**src/rtl/dsp_coprocessor.sv**
```systemverilog
// Iterative shift-add multiply / multiply-accumulate coprocessor that answers the
// CPU pipeline's start_dsp/op_dsp offload port with a busy/done handshake.
module dsp_coprocessor #(
  parameter int WIDTH = 32
) (
  input  logic             clk,
  input  logic             reset,
  input  logic             start_dsp,
  input  logic [1:0]       op_dsp,
  input  logic [WIDTH-1:0] op_a,
  input  logic [WIDTH-1:0] op_b,
  output logic             busy,
  output logic             done,
  output logic [WIDTH-1:0] result,
  output logic [WIDTH-1:0] acc_out
);

  localparam logic [1:0] S_IDLE  = 2'd0;
  localparam logic [1:0] S_MULT  = 2'd1;
  localparam logic [1:0] S_ACCUM = 2'd2;
  localparam logic [1:0] S_DONE  = 2'd3;

  localparam logic [1:0] OP_MUL   = 2'd0;
  localparam logic [1:0] OP_MAC   = 2'd1;
  localparam logic [1:0] OP_CLR   = 2'd2;
  localparam logic [1:0] OP_RDACC = 2'd3;

  localparam int            CW   = $clog2(WIDTH + 1);
  localparam logic [CW-1:0] LAST = CW'(WIDTH);

  logic [1:0]       state_q,  state_d;
  logic [1:0]       op_q,     op_d;
  logic [WIDTH-1:0] mcand_q,  mcand_d;
  logic [WIDTH-1:0] mplier_q, mplier_d;
  logic [WIDTH-1:0] prod_q,   prod_d;
  logic [WIDTH-1:0] acc_q,    acc_d;
  logic [WIDTH-1:0] result_q, result_d;
  logic [CW-1:0]    cnt_q,    cnt_d;

  always_comb begin
    // NOTE: every next-state signal defaults to its current value first, so no path leaves one unassigned (no latch).
    state_d  = state_q;
    op_d     = op_q;
    mcand_d  = mcand_q;
    mplier_d = mplier_q;
    prod_d   = prod_q;
    acc_d    = acc_q;
    result_d = result_q;
    cnt_d    = cnt_q;

    case (state_q)
      S_IDLE: begin
        // Operands are captured only under start_dsp, so an undriven opcode never gets in.
        if (start_dsp) begin
          op_d     = op_dsp;
          mcand_d  = op_a;
          mplier_d = op_b;
          prod_d   = '0;
          cnt_d    = '0;
          state_d  = S_MULT;
        end
      end
      S_MULT: begin
        if (op_q == OP_CLR) begin
          acc_d    = '0;
          result_d = '0;
          state_d  = S_DONE;
        end else if (op_q == OP_RDACC) begin
          result_d = acc_q;
          state_d  = S_DONE;
        end else if (cnt_q == LAST) begin
          if (op_q == OP_MAC) begin
            state_d = S_ACCUM;
          end else begin
            result_d = prod_q;
            state_d  = S_DONE;
          end
        end else begin
          // Always WIDTH iterations: latency must not depend on the operands.
          if (mcand_q[0]) prod_d = prod_q + mplier_q;
          mplier_d = mplier_q << 1;
          mcand_d  = mcand_q >> 1;
          cnt_d    = cnt_q + CW'(1);
        end
      end
      S_ACCUM: begin
        acc_d    = acc_q + prod_q;
        result_d = acc_q + prod_q;
        state_d  = S_DONE;
      end
      default: state_d = S_IDLE;
    endcase
  end

  always_ff @(posedge clk or negedge reset) begin
    if (!reset) begin
      state_q  <= S_IDLE;
      op_q     <= OP_MUL;
      mcand_q  <= '0;
      mplier_q <= '0;
      prod_q   <= '0;
      acc_q    <= '0;
      result_q <= '0;
      cnt_q    <= '0;
    end else begin
      // NOTE: non-blocking assignments so every flop samples the pre-edge values.
      state_q  <= state_d;
      op_q     <= op_d;
      mcand_q  <= mcand_d;
      mplier_q <= mplier_d;
      prod_q   <= prod_d;
      acc_q    <= acc_d;
      result_q <= result_d;
      cnt_q    <= cnt_d;
    end
  end

  assign busy    = (state_q == S_MULT) || (state_q == S_ACCUM);
  assign done    = (state_q == S_DONE);
  assign result  = result_q;
  assign acc_out = acc_q;

endmodule
```
**config.mk**
```make
export PLATFORM = asap7
export DESIGN_NAME = dsp_coprocessor
export DESIGN_NICKNAME = d
export VERILOG_FILES = /design/src/rtl/dsp_coprocessor.sv
export SDC_FILE = /design/constraint.sdc
export NUM_CORES = 1
export LEC_CHECK = 0
export BUFFER_PORTS_ARGS = -buffer_cell BUFx2_ASAP7_75t_R
export CAP_MARGIN = 20
export CORE_ASPECT_RATIO = 0.8
export CORE_MARGIN = 1.2
export CORE_UTILIZATION = 61
export CORNER = WC
export DETAILED_ROUTE_END_ITERATION = 12
export PLACE_DENSITY = 0.85
export SETUP_SLACK_MARGIN = 15.0
export SYNTH_ARGS = -nofsm -noshare
export SYNTH_HDL_FRONTEND = slang
export SYNTH_SLANG_ARGS = --single-unit
```
**constraint.sdc**
```tcl
# times in ps, capacitances in fF
create_clock -name clk -period 660 [get_ports clk]
set_input_delay 198 -clock clk [delete_from_list [all_inputs] [get_ports clk]]
set_output_delay 198 -clock clk [all_outputs]
set_load 0.5 [all_outputs]
```
Word-level counts from Yosys, hierarchy flattened
Index checks and enable logic that the tools add are counted.
{ "op_classes": {"n_eq_ne": 15, "n_addsub": 3, "mux": 34, "n_reduce_logical": 10} }
{ "ops": {"columns": ["operator", "count"], "rows": [
  ["$mux 32", 18],
  ["$pmux 32 s2", 5],
  ["$add 32x32->32", 2],
  ["$mux 6", 4],
  ["$ne 2x2->1 const B", 6],
  ["$pmux 6 s2", 1],
  ["$eq 2x2->1 const B", 4],
  ["$mux 2", 4],
  ["$ne 4x4->1 const B", 2],
  ["$add 6x1->6 const B", 1],
  ["$eq 6x6->1 const B", 1],
  ["$pmux 2 s3", 1],
  ["$reduce_and 2->1", 3],
  ["$reduce_and 6->1", 1],
  ["$reduce_and 5->1", 1],
  ["$eq 2x1->1 const B", 2],
  ["$reduce_bool 2->1", 2],
  ["$reduce_and 3->1", 1],
  ["$logic_not 2->1", 1],
  ["$logic_or 1x1->1", 1],
  ["$mux 1", 1]
]} }
{ "totals": {"out_inout_bits": 66, "register_bits": 170, "input_bits": 69} }

Longest topological paths before layout
Gate-level depths: netlist of the first run.
{ "logic_depth": {"depth_word": 6, "depth_mapped": 12} }

Worst setup path before layout of the first run
OpenSTA, ideal clock, no wires.
{ "synth_path": {"path_type": "reg2reg", "startpoint": "reg prod_q[1]", "endpoint": "reg prod_q[28]", "stages_incl_launch_ff": 13, "n_path_buf": 2, "setup_time_ps": 33.0, "arrival_ps": 585.0, "period_less_slack_ps": 618.0, "path_slack_ps": 42.0, "path_cell_list": "DFFASRHQNx1 BUFx2 INVx1 FAx1 MAJx2 OAI21x1 AOI211x1 OR4x1 AND3x1 OA31x2 XOR2x2 AO32x1 BUFx3"} }
{ "synth_between": {"elab_chain_len": 6} }
{ "synth_lines": {"columns": ["item", "line_no", "rtl"], "rows": [
  ["start: declaration", "35", "logic [WIDTH-1:0] prod_q, prod_d;"],
  ["start signal: assignment", "111", "prod_q <= prod_d;"],
  ["$add 32x32->32", "80", "if (mcand_q[0]) prod_d = prod_q + mplier_q;"],
  ["$mux 32", "80", null],
  ["$mux 32", "71", "end else if (cnt_q == LAST) begin"],
  ["$mux 32", "68", "end else if (op_q == OP_RDACC) begin"],
  ["$mux 32", "64", "if (op_q == OP_CLR) begin"],
  ["$pmux 32 s2", "51", "case (state_q)"]
]} }
No other way between the ends. The select of a mux whose other input is x is not followed.
A chain may end at the register's enable or synchronous reset.

Worst setup path in the final report of the first run
{ "layout_path": {"startpoint": "reg prod_q[0]", "endpoint": "reg prod_q[24]"} }
Same word-level chain as after synthesis.

==> flow_summary_export.csv, run 1 <==
group,metric,value,unit
outcome,status,"finished, final reports clean",
placed_design,dp_hpwl,3720,um
clocking,holdBufCountCts,0,
logic_synthesis,synth_cells,1559,
logic_synthesis,yosysSeqAreaShare,30.7,%
floorplan,fp.dieH,19.0,um
sta,max_freq,1.57,GHz
logic_synthesis,yosysWarnings,1,
detailed_routing,drt-total-wl,4920,um
detailed_routing,wl_m2,1590,um
sta,worst_hold_slack,75.0,ps
detailed_routing,dr.max_layer_used,"M6",
logic_synthesis,async_flop_share,100,%
power,swShare,46.4,%
logic_synthesis,synth_top_area_share,30.7,%
sta,finalCriticalPeriod,635,ps
logic_synthesis,synth_area_leaders,"DFFASRHQNx1 31%, NAND2x1 6.0%, OA211x2 5.4%, XOR2x2 4.8%, AOI21x1 4.7%",
logic_synthesis,yosysMostFrequentCell,"DFFASRHQNx1",
cells_and_area,drive_gt1_share,38.1,%
sta,tightest_slew,265,ps
critical_path,endpoint_kind,"flip-flop",
floorplan,start_util,62.7,%
logic_synthesis,netlist_top_cells_count,"170 x DFFASRHQNx1, 143 x NAND2x1, 120 x INVx1",
run,maxCapViolations,0,
floorplan,std_cell_rows,60,
power,p_leak,2230,nW
critical_path,worst_ep_required_time,781,ps
clocking,worstSkewPairLatency,134,ps
worst_hold_path,hold_class,"in -> async",
critical_path,arrival,756,ps
cells_and_area,antennaDiodeCount,0,
placed_design,port_buffers,134,
global_routing,grt.total_usage,13.4,%
logic_synthesis,syn-cell-area,210,um2
power,p_switching,0.00115,W
detailed_routing,m3_length,2510,um
placed_design,gp_congestion,0.646,
floorplan,die_width,23.2,um
logic_synthesis,synth_cell_type_count,44,
logic_synthesis,synth_area_per_cell,0.135,um2
sta,drv_slew,0,
clocking,cts.sinks,170,
detailed_routing,avgRoutedWirePerCell,2.53,um
detailed_routing,drc,0,
floorplan,core-area,335,um2
global_routing,grt_pass1_wl,7710,um
detailed_routing,ant_nets,0,
detailed_routing,vias,16500,
global_routing,grt_overflow,0,
clocking,clkTransAtPathRegs,27,ps
floorplan,die-area,440,um2
clocking,cts_max_level,4,
floorplan,num_io_pins,135,
logic_synthesis,synth_top_cell_by_area,"DFFASRHQNx1",
critical_path,path_class,"reg -> reg",
sta,finalSetupViolCount,0,
sta,finalHoldViolCount,0,
clocking,cts_buffers,17,
power,p_comb_share,69.0,%
clocking,cts_max_path_buffers,2,
clocking,cts-root-buf,"BUFx4",
cells_and_area,syn_to_final_growth,10.3,%
detailed_routing,viasPerCell,8.47,
logic_synthesis,ys_ff_latch,170,
sta,rsz0062_at_grt,"false",
detailed_routing,drtIter0Drc,506,
global_routing,grt_pass1_vias,14900,
power,p_int,0.00133,W
logic_synthesis,synth_ff_type,"DFFASRHQNx1",
cells_and_area,nNetsFinal,1882,
detailed_routing,drt_pre_antenna_iters,4,
sta,min_period_over_period,96.3,%
critical_path,path_max_fanout,6,
cells_and_area,stdcell_count,1944,
clocking,tritoncts,"done",
power,clock_power_share,8.3,%
power,power.density,10700,nW/um2
detailed_routing,wl_m4,691,um
global_routing,grt_max_degree,83,
placed_design,dp_cells,1910,
sta,relSlewSlack,17.1,%
sta,finClkSkew,9.31,ps
sta,tns,0,ps
critical_path,cp-start-kind,"flip-flop",
power,power_frac_seq,22.7,%
power,ir_worst_vdd,5.61,mV
-- kinds of logic after synthesis --
| kind of cell | after synthesis | synth area share (%) |
|---|---|---|
| adders and majority gates | 42 | 2.69 |
| xor gates and xnor gates | 115 | 8.82 |
| buffers and inverters | 262 | 7.68 |
| DFF | 170 | 30.7 |
| and+or+nand+nor | 436 | 19.1 |
| AOI/OAI and AO/OA | 533 | 31.0 |
| other | 1 | 0.0208 |
-- layout make-up --
cell class                      instances  area [um2]
Clock buffer                           19        3.75
Timing Repair Buffer                  206        15.9
Multi-Input combinational cell       1126         130
Clock inverter                         13        1.94
Inverter                              120        5.26
Tie cell                              170        7.44
Sequential cell                       170        64.4
Tap cell                              120        3.50
Fill cell                            1772         103
-- what timing repair did --
action | CTS | global route
setup buffers | 0 | 2
resized for setup | 0 | 1
setup endpoints to repair | 0 | 3
-- final timing paths --
path                       slack [ps]   startpoint           to  depth (start not counted)
hold reg to reg                    81  mcand_q[24]  mcand_q[24]                          1
max in group asynchronous         372        reset  mcand_q[14]                          2
hold / removal                     75        reset   mcand_q[3]                          1
min in group clk                   81  mcand_q[24]  mcand_q[24]                          1
setup reg to reg                   25    prod_q[0]   prod_q[24]                         10
setup / recovery                   25    prod_q[0]   prod_q[24]                         10
-- worst max-delay path, stage by stage (launching register included) --
cell and delay (ps):
DFFASRHQNx1 130, NOR2x1 39, FAx1 42, MAJx2 54, OAI21x1 31, AOI211x1 58, OR4x1 83, AND3x1 43
OA31x2 43, OA211x2 54, OR3x1 45
-- registers in the layout, indices dropped and copies added (netlist names) --
signal / cells
op_q: 2
cnt_q: 6
state_q: 2
mcand_q: 32
mplier_q: 32
result: 32
prod_q: 32
acc_out: 32
-- metrics by stage --
step / area, um2 / worst slack [ps] / utilization (%) / total power [W]
finish: 232 / 24.7 / 69.2 / 0.00249
floorplan: 218 / 42.0 / - / 0.00204
CTS: 232 / 21.3 / 69.1 / 0.00247
global route: 232 / 6.90 / 69.2 / 0.00257
detailed placement: 226 / 42.9 / 67.4 / 0.00226
global placement: 226 / 53.0 / 67.4 / 0.00223
-- layout by cell type (no fill, tap or decap), types with 12 or more instances in the layout --
master,synthesis,final
XNOR2x2,45,45
OR4x1,16,16
OAI21x1,49,49
AND2x2,50,50
XOR2x2,63,63
AND4x1,36,36
NOR2x1,43,43
AOI21x1,84,84
OR2x2,48,48
OA22x2,20,20
DFFASRHQNx1,170,170
OR3x1,39,39
INVx1,120,119
OAI22x1,24,24
AO21x1,86,85
OA21x2,68,68
OA211x2,98,98
AOI211x1,14,14
OA31x2,13,13
BUFx10,0,17
AO221x1,32,32
AOI221x1,12,12
AND3x1,40,40
TIEHIx1,1,170
MAJx2,40,40
BUFx2,117,189
NAND2x1,143,143
-- power by group through the flow --
stage | Sequential, W | Combinational, W | Clock [W]
2_1_floorplan | 0.000481 | 0.00156 | 0
3_5_place_dp | 0.000567 | 0.00169 | 0
4_1_cts | 0.000562 | 0.00170 | 0.000207
5_1_grt | 0.000573 | 0.00179 | 0.000214
3_3_place_gp | 0.000565 | 0.00167 | 0
6_report | 0.000564 | 0.00172 | 0.000206
-- layer usage --
layer / track usage (%) / up-vias
M7: 0 / -
M6: 0 / 0
M5: 2.66 / 2
M4: 3.46 / 159
M3: 28.1 / 1384
M2: 30.7 / 9067
M1: - / 5851
Power figures use the tool's default switching activity.
==> inputs of run 2 (changes only) <==
ABC_AREA = 1   (was default)
CORE_UTILIZATION = 63   (was 61)
CTS_BUF_LIST = BUFx4_ASAP7_75t_R BUFx8_ASAP7_75t_R   (was default)
PLACE_DENSITY = 0.87   (was 0.85)
==> run 2 against run 1 <==
Compared with the run above: critical path depth is 5 lower; setup slack better by 19 ps; clock skew is 1.1 ps higher; total power is 25% lower; wire length is 1.2% lower; utilization is 1.4 points higher; clock power is 8% lower; combinational power is 31% lower; flip-flop and latch count stayed put; register-to-register slack better by 51 ps; synthesized area is 5.3% higher; design area is 4.8% higher; critical path type is now reg -> out; critical endpoint is now busy.
==> flow_summary_export.csv, run 2 <==
group,metric,value,unit
outcome,status,"finished, final reports clean",
cells_and_area,antennaDiodeCount,0,
logic_synthesis,synth_top_cell_by_area,"DFFASRHQNx1",
placed_design,dp_hpwl,3880,um
floorplan,die_width,23.4,um
logic_synthesis,synth_comb_area_leader,"compound AO/OA/AOI/OAI gates",
floorplan,die-area,448,um2
sta,finClkSkew,10.4,ps
logic_synthesis,yosysMostFrequentCell,"NOR2x1",
placed_design,port_buffers,134,
power,p_leak,2610,nW
floorplan,start_util,64.3,%
critical_path,endpoint_kind,"output pin",
critical_path,path_cells,"INVx2 > NOR2x2 > NOR2x1 > INVx1 > BUFx2",
power,p_switching,0.000926,W
critical_path,arrival,418,ps
clocking,ctsResizeCount,0,
sta,relSlewSlack,27.7,%
detailed_routing,drtIter0Drc,343,
power,swShare,49.3,%
power,ir_worst_vdd,5.27,mV
run,maxCapViolations,0,
logic_synthesis,synth-compound-area-share,27.3,%
critical_path,path_class,"reg -> out",
sta,finalCriticalPeriod,616,ps
power,clock_power_share,10.1,%
cells_and_area,fin_util,70.5,%
sta,finalHoldViolCount,0,
power,p_comb_share,63.0,%
cells_and_area,final_common_cell,"NOR2x1",
power,power_frac_seq,26.9,%
critical_path,cp-start-kind,"flip-flop",
logic_synthesis,synth_cells,1859,
logic_synthesis,syn-cell-area,221,um2
placed_design,dp_cells,2200,
floorplan,std_cell_rows,61,
logic_synthesis,yosysWarnings,1,
global_routing,grt_pass1_vias,15200,
clocking,cts_max_level,4,
critical_path,slowest_delay,125,ps
cells_and_area,final_cell_mix,"280 x NOR2x1, 255 x INVx1, 197 x AO21x1, 197 x NAND2x1",
cells_and_area,nNetsFinal,2172,
logic_synthesis,netlist_top_cells_count,"280 x NOR2x1, 259 x INVx1, 197 x AO21x1, 197 x NAND2x1, 170 x DFFASRHQNx1",
power,power.density,7730,nW/um2
power,p_int,0.000949,W
logic_synthesis,ys_ff_latch,170,
critical_path,path_max_fanout,4,
detailed_routing,drc,0,
placed_design,dpl_cell_area,236,um2
logic_synthesis,yosysSeqAreaShare,29.1,%
placed_design,dp_slack,55.7,ps
sta,setup_ws,43.9,ps
placed_design,gp_congestion,0.655,
sta,tightest_slew,231,ps
logic_synthesis,synthXorXnorAreaFrac,7.68,%
sta,tns,0,ps
cells_and_area,drive_gt1_share,19.2,%
sta,min_period_over_period,93.4,%
worst_hold_path,hold_class,"in -> async",
global_routing,grt_pass1_wl,7640,um
clocking,cts_buffers,17,
floorplan,fp.dieH,19.2,um
floorplan,num_io_pins,135,
logic_synthesis,synth_area_per_cell,0.119,um2
critical_path,slowest_stage,"DFFASRHQNx1",
cells_and_area,stdcell_count,2236,
detailed_routing,viasPerCell,7.44,
clocking,cts_max_path_buffers,2,
global_routing,grt_max_degree,75,
logic_synthesis,synthSimpleGateAreaFrac,26.0,%
clocking,holdBufCountCts,0,
detailed_routing,drt_pre_antenna_iters,4,
cells_and_area,finalInstanceArea,243,um2
logic_synthesis,synthAdderAreaFrac,0.836,%
logic_synthesis,synth_cell_type_count,32,
clocking,cts.sinks,170,
sta,rsz0062_at_grt,"false",
logic_synthesis,async_flop_share,100,%
critical_path,worst_ep_required_time,462,ps
global_routing,grt.total_usage,13.2,%
logic_synthesis,synth_top_area_share,29.1,%
detailed_routing,ant_nets,0,
sta,max_freq,1.62,GHz
global_routing,grt_overflow,0,
clocking,cts-root-buf,"BUFx4",
sta,finalSetupViolCount,0,
detailed_routing,vias,16600,
clocking,tritoncts,"done",
logic_synthesis,synth_ff_type,"DFFASRHQNx1",
critical_path,r2r_cells,10,
detailed_routing,drt-total-wl,4860,um
floorplan,core-area,344,um2
clocking,clkTransAtPathRegs,32,ps
cells_and_area,syn_to_final_growth,9.67,%
detailed_routing,avgRoutedWirePerCell,2.17,um
sta,drv_slew,0,
logic_synthesis,synth_area_leaders,"DFFASRHQNx1 29%, NOR2x1 11%, OAI21x1 8.3%, AOI21x1 7.9%, AO21x1 7.8%",
clocking,worstSkewPairLatency,127,ps
==> run 2: changes by cell type in the layout (fill, tap and decap cells not counted), moves of 38 or more <==
cell     change
OA211x2     -98
OA21x2      -59
NOR2x1     +237
OAI21x1    +109
INVx1      +136
BUFx2       -38
AO21x1     +112
AOI21x1     +65
NAND2x1     +54
==> run 2: critical path: cells and delay by family, from the launching register on <==
kind,cells,cell delay (ps)
flip-flops,1,125
buffers and inverters,3,96
AND/OR/NAND/NOR,2,71
==> run 2: final timing paths <==
| check | from | endpoint | slack [ps] |
|---|---|---|---|
| max | state_q[0] | busy | 44 |
| max reg2reg | prod_q[0] | acc_out[30] | 75 |
| min in group clk | result[8] | result[8] | 82 |
| min reg2reg | result[8] | result[8] | 82 |
| min | reset | result[5] | 78 |
| max in group asynchronous | reset | mplier_q[18] | 390 |
==> run 2: kinds of logic (layout without fill, tap and decap cells) <==
family                     Yosys count  in the layout
and+or+nand+nor                    641            641
AOI/OAI and AO/OA                  555            555
buffers and inverters              373            459
DFF                                170            170
xor gates and xnor gates           106            106
adders and majority gates           13             13
other                                1            170
==> run 2: routing by layer <==
layer	wire [um]	GRT usage, %
M7	0	0
M6	0	0
M5	134	2.44
M4	665	4.36
M3	2370	26.5
M2	1700	31.3
==> run 2: timing repair <==
| action | in CTS | in global routing |
|---|---|---|
| pin swaps | 0 | 0 |
| gates cloned | 0 | 0 |
| setup buffers | 2 | 2 |
| endpoints found under the setup margin | 1 | 1 |
==> run 2: final cells by class <==
type | instances | area [um2]
flip-flops and latches | 170 | 64.4
clock buffers | 18 | 3.00
tie cells | 170 | 7.44
repair buffers | 164 | 12.6
clock inverters | 14 | 3.15
inverters | 263 | 11.7
fillers | 1760 | 101
multi-input cells | 1315 | 137
well taps | 122 | 3.56
==> run 2: metrics by stage <==
stage / power (W) / hold WS (ps)
2_1_floorplan: 0.00153 / 78.7
3_3_place_gp: 0.00165 / 82.3
3_5_place_dp: 0.00167 / 83.4
4_1_cts: 0.00187 / 81.7
5_1_grt: 0.00195 / 72.3
6_report: 0.00188 / 77.8
==> run 2: power groups by stage <==
| stage | combinational [W] | clock (W) | sequential [W] |
|---|---|---|---|
| final | 0.00118 | 0.000190 | 0.000504 |
| after global routing | 0.00124 | 0.000199 | 0.000512 |
| after CTS | 0.00117 | 0.000191 | 0.000502 |
| after detailed placement | 0.00117 | 0 | 0.000508 |
| after global placement | 0.00115 | 0 | 0.000504 |
| after floorplan | 0.00110 | 0 | 0.000427 |
==> inputs of run 3 (changes only) <==
BUFFER_PORTS_ARGS = default   (was -buffer_cell BUFx2_ASAP7_75t_R)
CORE_UTILIZATION = 65   (was 63)
DONT_BUFFER_PORTS = 1   (was default)
PLACE_DENSITY = 0.86   (was 0.87)
==> run 3 against run 2 <==
Compared with the run above: worst hold slack got worse by 37 ps; die area shrank 2.7%; flip-flop and latch count is the same; global-route usage down 0.11 points; final cell count shrank 6.4%; non-clock buffer count shrank 141; via count fell by 4.1%.
==> flow_summary_export.csv, run 3 (synthesized netlist as in run 2, its figures left out) <==
group,metric,value,unit
detailed_routing,drtIter0Drc,301,
floorplan,fp.dieH,18.9,um
detailed_routing,viasPerCell,7.61,
clocking,cts_buffers,17,
global_routing,grt_pass1_vias,14400,
critical_path,r2r-end,"prod_q[8]",
power,swShare,49.9,%
floorplan,core-area,333,um2
sta,tightest_slew,314,ps
sta,drv_slew,0,
clocking,worstSkewPairLatency,127,ps
sta,min_period_over_period,92.7,%
sta,finalSetupViolCount,0,
outcome,status,"finished, final reports clean",
floorplan,die-area,435,um2
critical_path,path_max_fanout,8,
global_routing,grt_overflow,0,
cells_and_area,syn_to_final_growth,5.12,%
sta,max_freq,1.63,GHz
detailed_routing,drc,0,
sta,tns,0,ps
power,power,0.00183,W
floorplan,std_cell_rows,60,
sta,finalHoldViolCount,0,
critical_path,worst_ep_required_time,462,ps
critical_path,path_class,"reg -> out",
detailed_routing,drt-total-wl,4760,um
detailed_routing,ant_nets,0,
cells_and_area,drive_gt1_share,13.4,%
sta,setup_ws,48.2,ps
power,power_frac_seq,27.7,%
detailed_routing,avgRoutedWirePerCell,2.27,um
critical_path,endpoint_kind,"output pin",
cells_and_area,final_common_cell,"NOR2x1",
critical_path,setup.worst_path.end,"busy",
clocking,tritoncts,"done",
sta,rsz0062_at_grt,"false",
cells_and_area,final_cell_mix,"280 x NOR2x1, 255 x INVx1, 197 x AO21x1, 197 x NAND2x1",
clocking,cts.sinks,170,
critical_path,cp-start-kind,"flip-flop",
clocking,clkTransAtPathRegs,32,ps
power,p_leak,2420,nW
clocking,holdBufCountCts,0,
critical_path,crit_path_start,"state_q[1]",
placed_design,dp_slack,67.2,ps
placed_design,dp_hpwl,3760,um
sta,relSlewSlack,1.95,%
placed_design,gp_congestion,0.632,
critical_path,r2r_cells,6,
floorplan,die_width,23.0,um
sta,finalCriticalPeriod,612,ps
power,p_switching,0.000912,W
clocking,cts-root-buf,"BUFx4",
critical_path,reg2reg_setup_slack,61,ps
power,ir_worst_vdd,4.40,mV
detailed_routing,drt_pre_antenna_iters,4,
cells_and_area,antennaDiodeCount,0,
worst_hold_path,hold_class,"in -> async",
run,maxCapViolations,0,
global_routing,grt_pass1_wl,7400,um
placed_design,dp_cells,2061,
sta,finClkSkew,10.4,ps
cells_and_area,stdcell_count,2093,
clocking,ctsResizeCount,0,
clocking,cts_setup_buffers,0,
detailed_routing,vias,15900,
power,p_comb_share,61.7,%
global_routing,grt.total_usage,13.1,%
power,p_int,0.000914,W
clocking,cts_max_path_buffers,2,
cells_and_area,nNetsFinal,2031,
power,power.density,7860,nW/um2
global_routing,grt_max_degree,171,
critical_path,arrival,414,ps
floorplan,start_util,66.4,%
clocking,cts_max_level,4,
power,clock_power_share,10.6,%
critical_path,r2r_start,"state_q[0]",
floorplan,num_io_pins,135,
placed_design,port_buffers,0,
[run 3: changes by cell type in the layout (fill, tap and decap cells not counted), moves of 2 or more]
cell	change
BUFx2	-138
BUFx5	-4
INVx4	-3
BUFx3	+2
CKINVDCx5p33	+2
INVx3	+2
[run 3: per-stage QoR]
stage                     instance area (um2)  hold WS (ps)  utilization (%)
after floorplan                           229          78.7                -
after global routing                      233          30.0             69.8
after detailed placement                  226          82.7             67.8
after global placement                    226          82.2             67.8
final                                     233          40.5             69.8
after CTS                                 233          37.6             69.8
[run 3: worst min-delay path by stage]
stage,start,to,cells past startpoint
global route,reset,result[7],0
CTS,reset,result[6],0
detailed placement,result[4],result[4],1
global placement,result[6],result[6],1
floorplan,result[4],result[4],1
finish,reset,result[6],0
[run 3: worst max-delay path: stages (launching register included)]
cell	delay [ps]
DFFASRHQNx1	134
INVx2	38
NOR2x2	41
NOR2x1	51
INVx1	24
[run 3: power groups by stage]
stage / Sequential, W / Combinational (W) / Clock, W
global placement: 0.000505 / 0.00110 / 0
global route: 0.000514 / 0.00118 / 0.000203
floorplan: 0.000427 / 0.00110 / 0
finish: 0.000507 / 0.00113 / 0.000193
detailed placement: 0.000509 / 0.00112 / 0
CTS: 0.000504 / 0.00112 / 0.000194
[run 3: layer usage]
layer	wire length, um	vias to the layer above	GRT usage [%]
M3	2300	1163	26.3
M4	634	131	4.47
M5	139	2	2.65
M6	1	0	0
M2	1680	8700	30.7
M1	-	5941	-
M7	0	-	0
[run 3: area by class of cell]
| cell class | instances | area, um2 |
|---|---|---|
| clock inverters | 15 | 3.75 |
| clock buffers | 17 | 2.90 |
| well taps | 120 | 3.50 |
| fillers | 1673 | 101 |
| inverters | 263 | 11.7 |
| flip-flops and latches | 170 | 64.4 |
| tie cells | 170 | 7.44 |
| repair buffers | 23 | 2.08 |
| multi-input cells | 1315 | 137 |
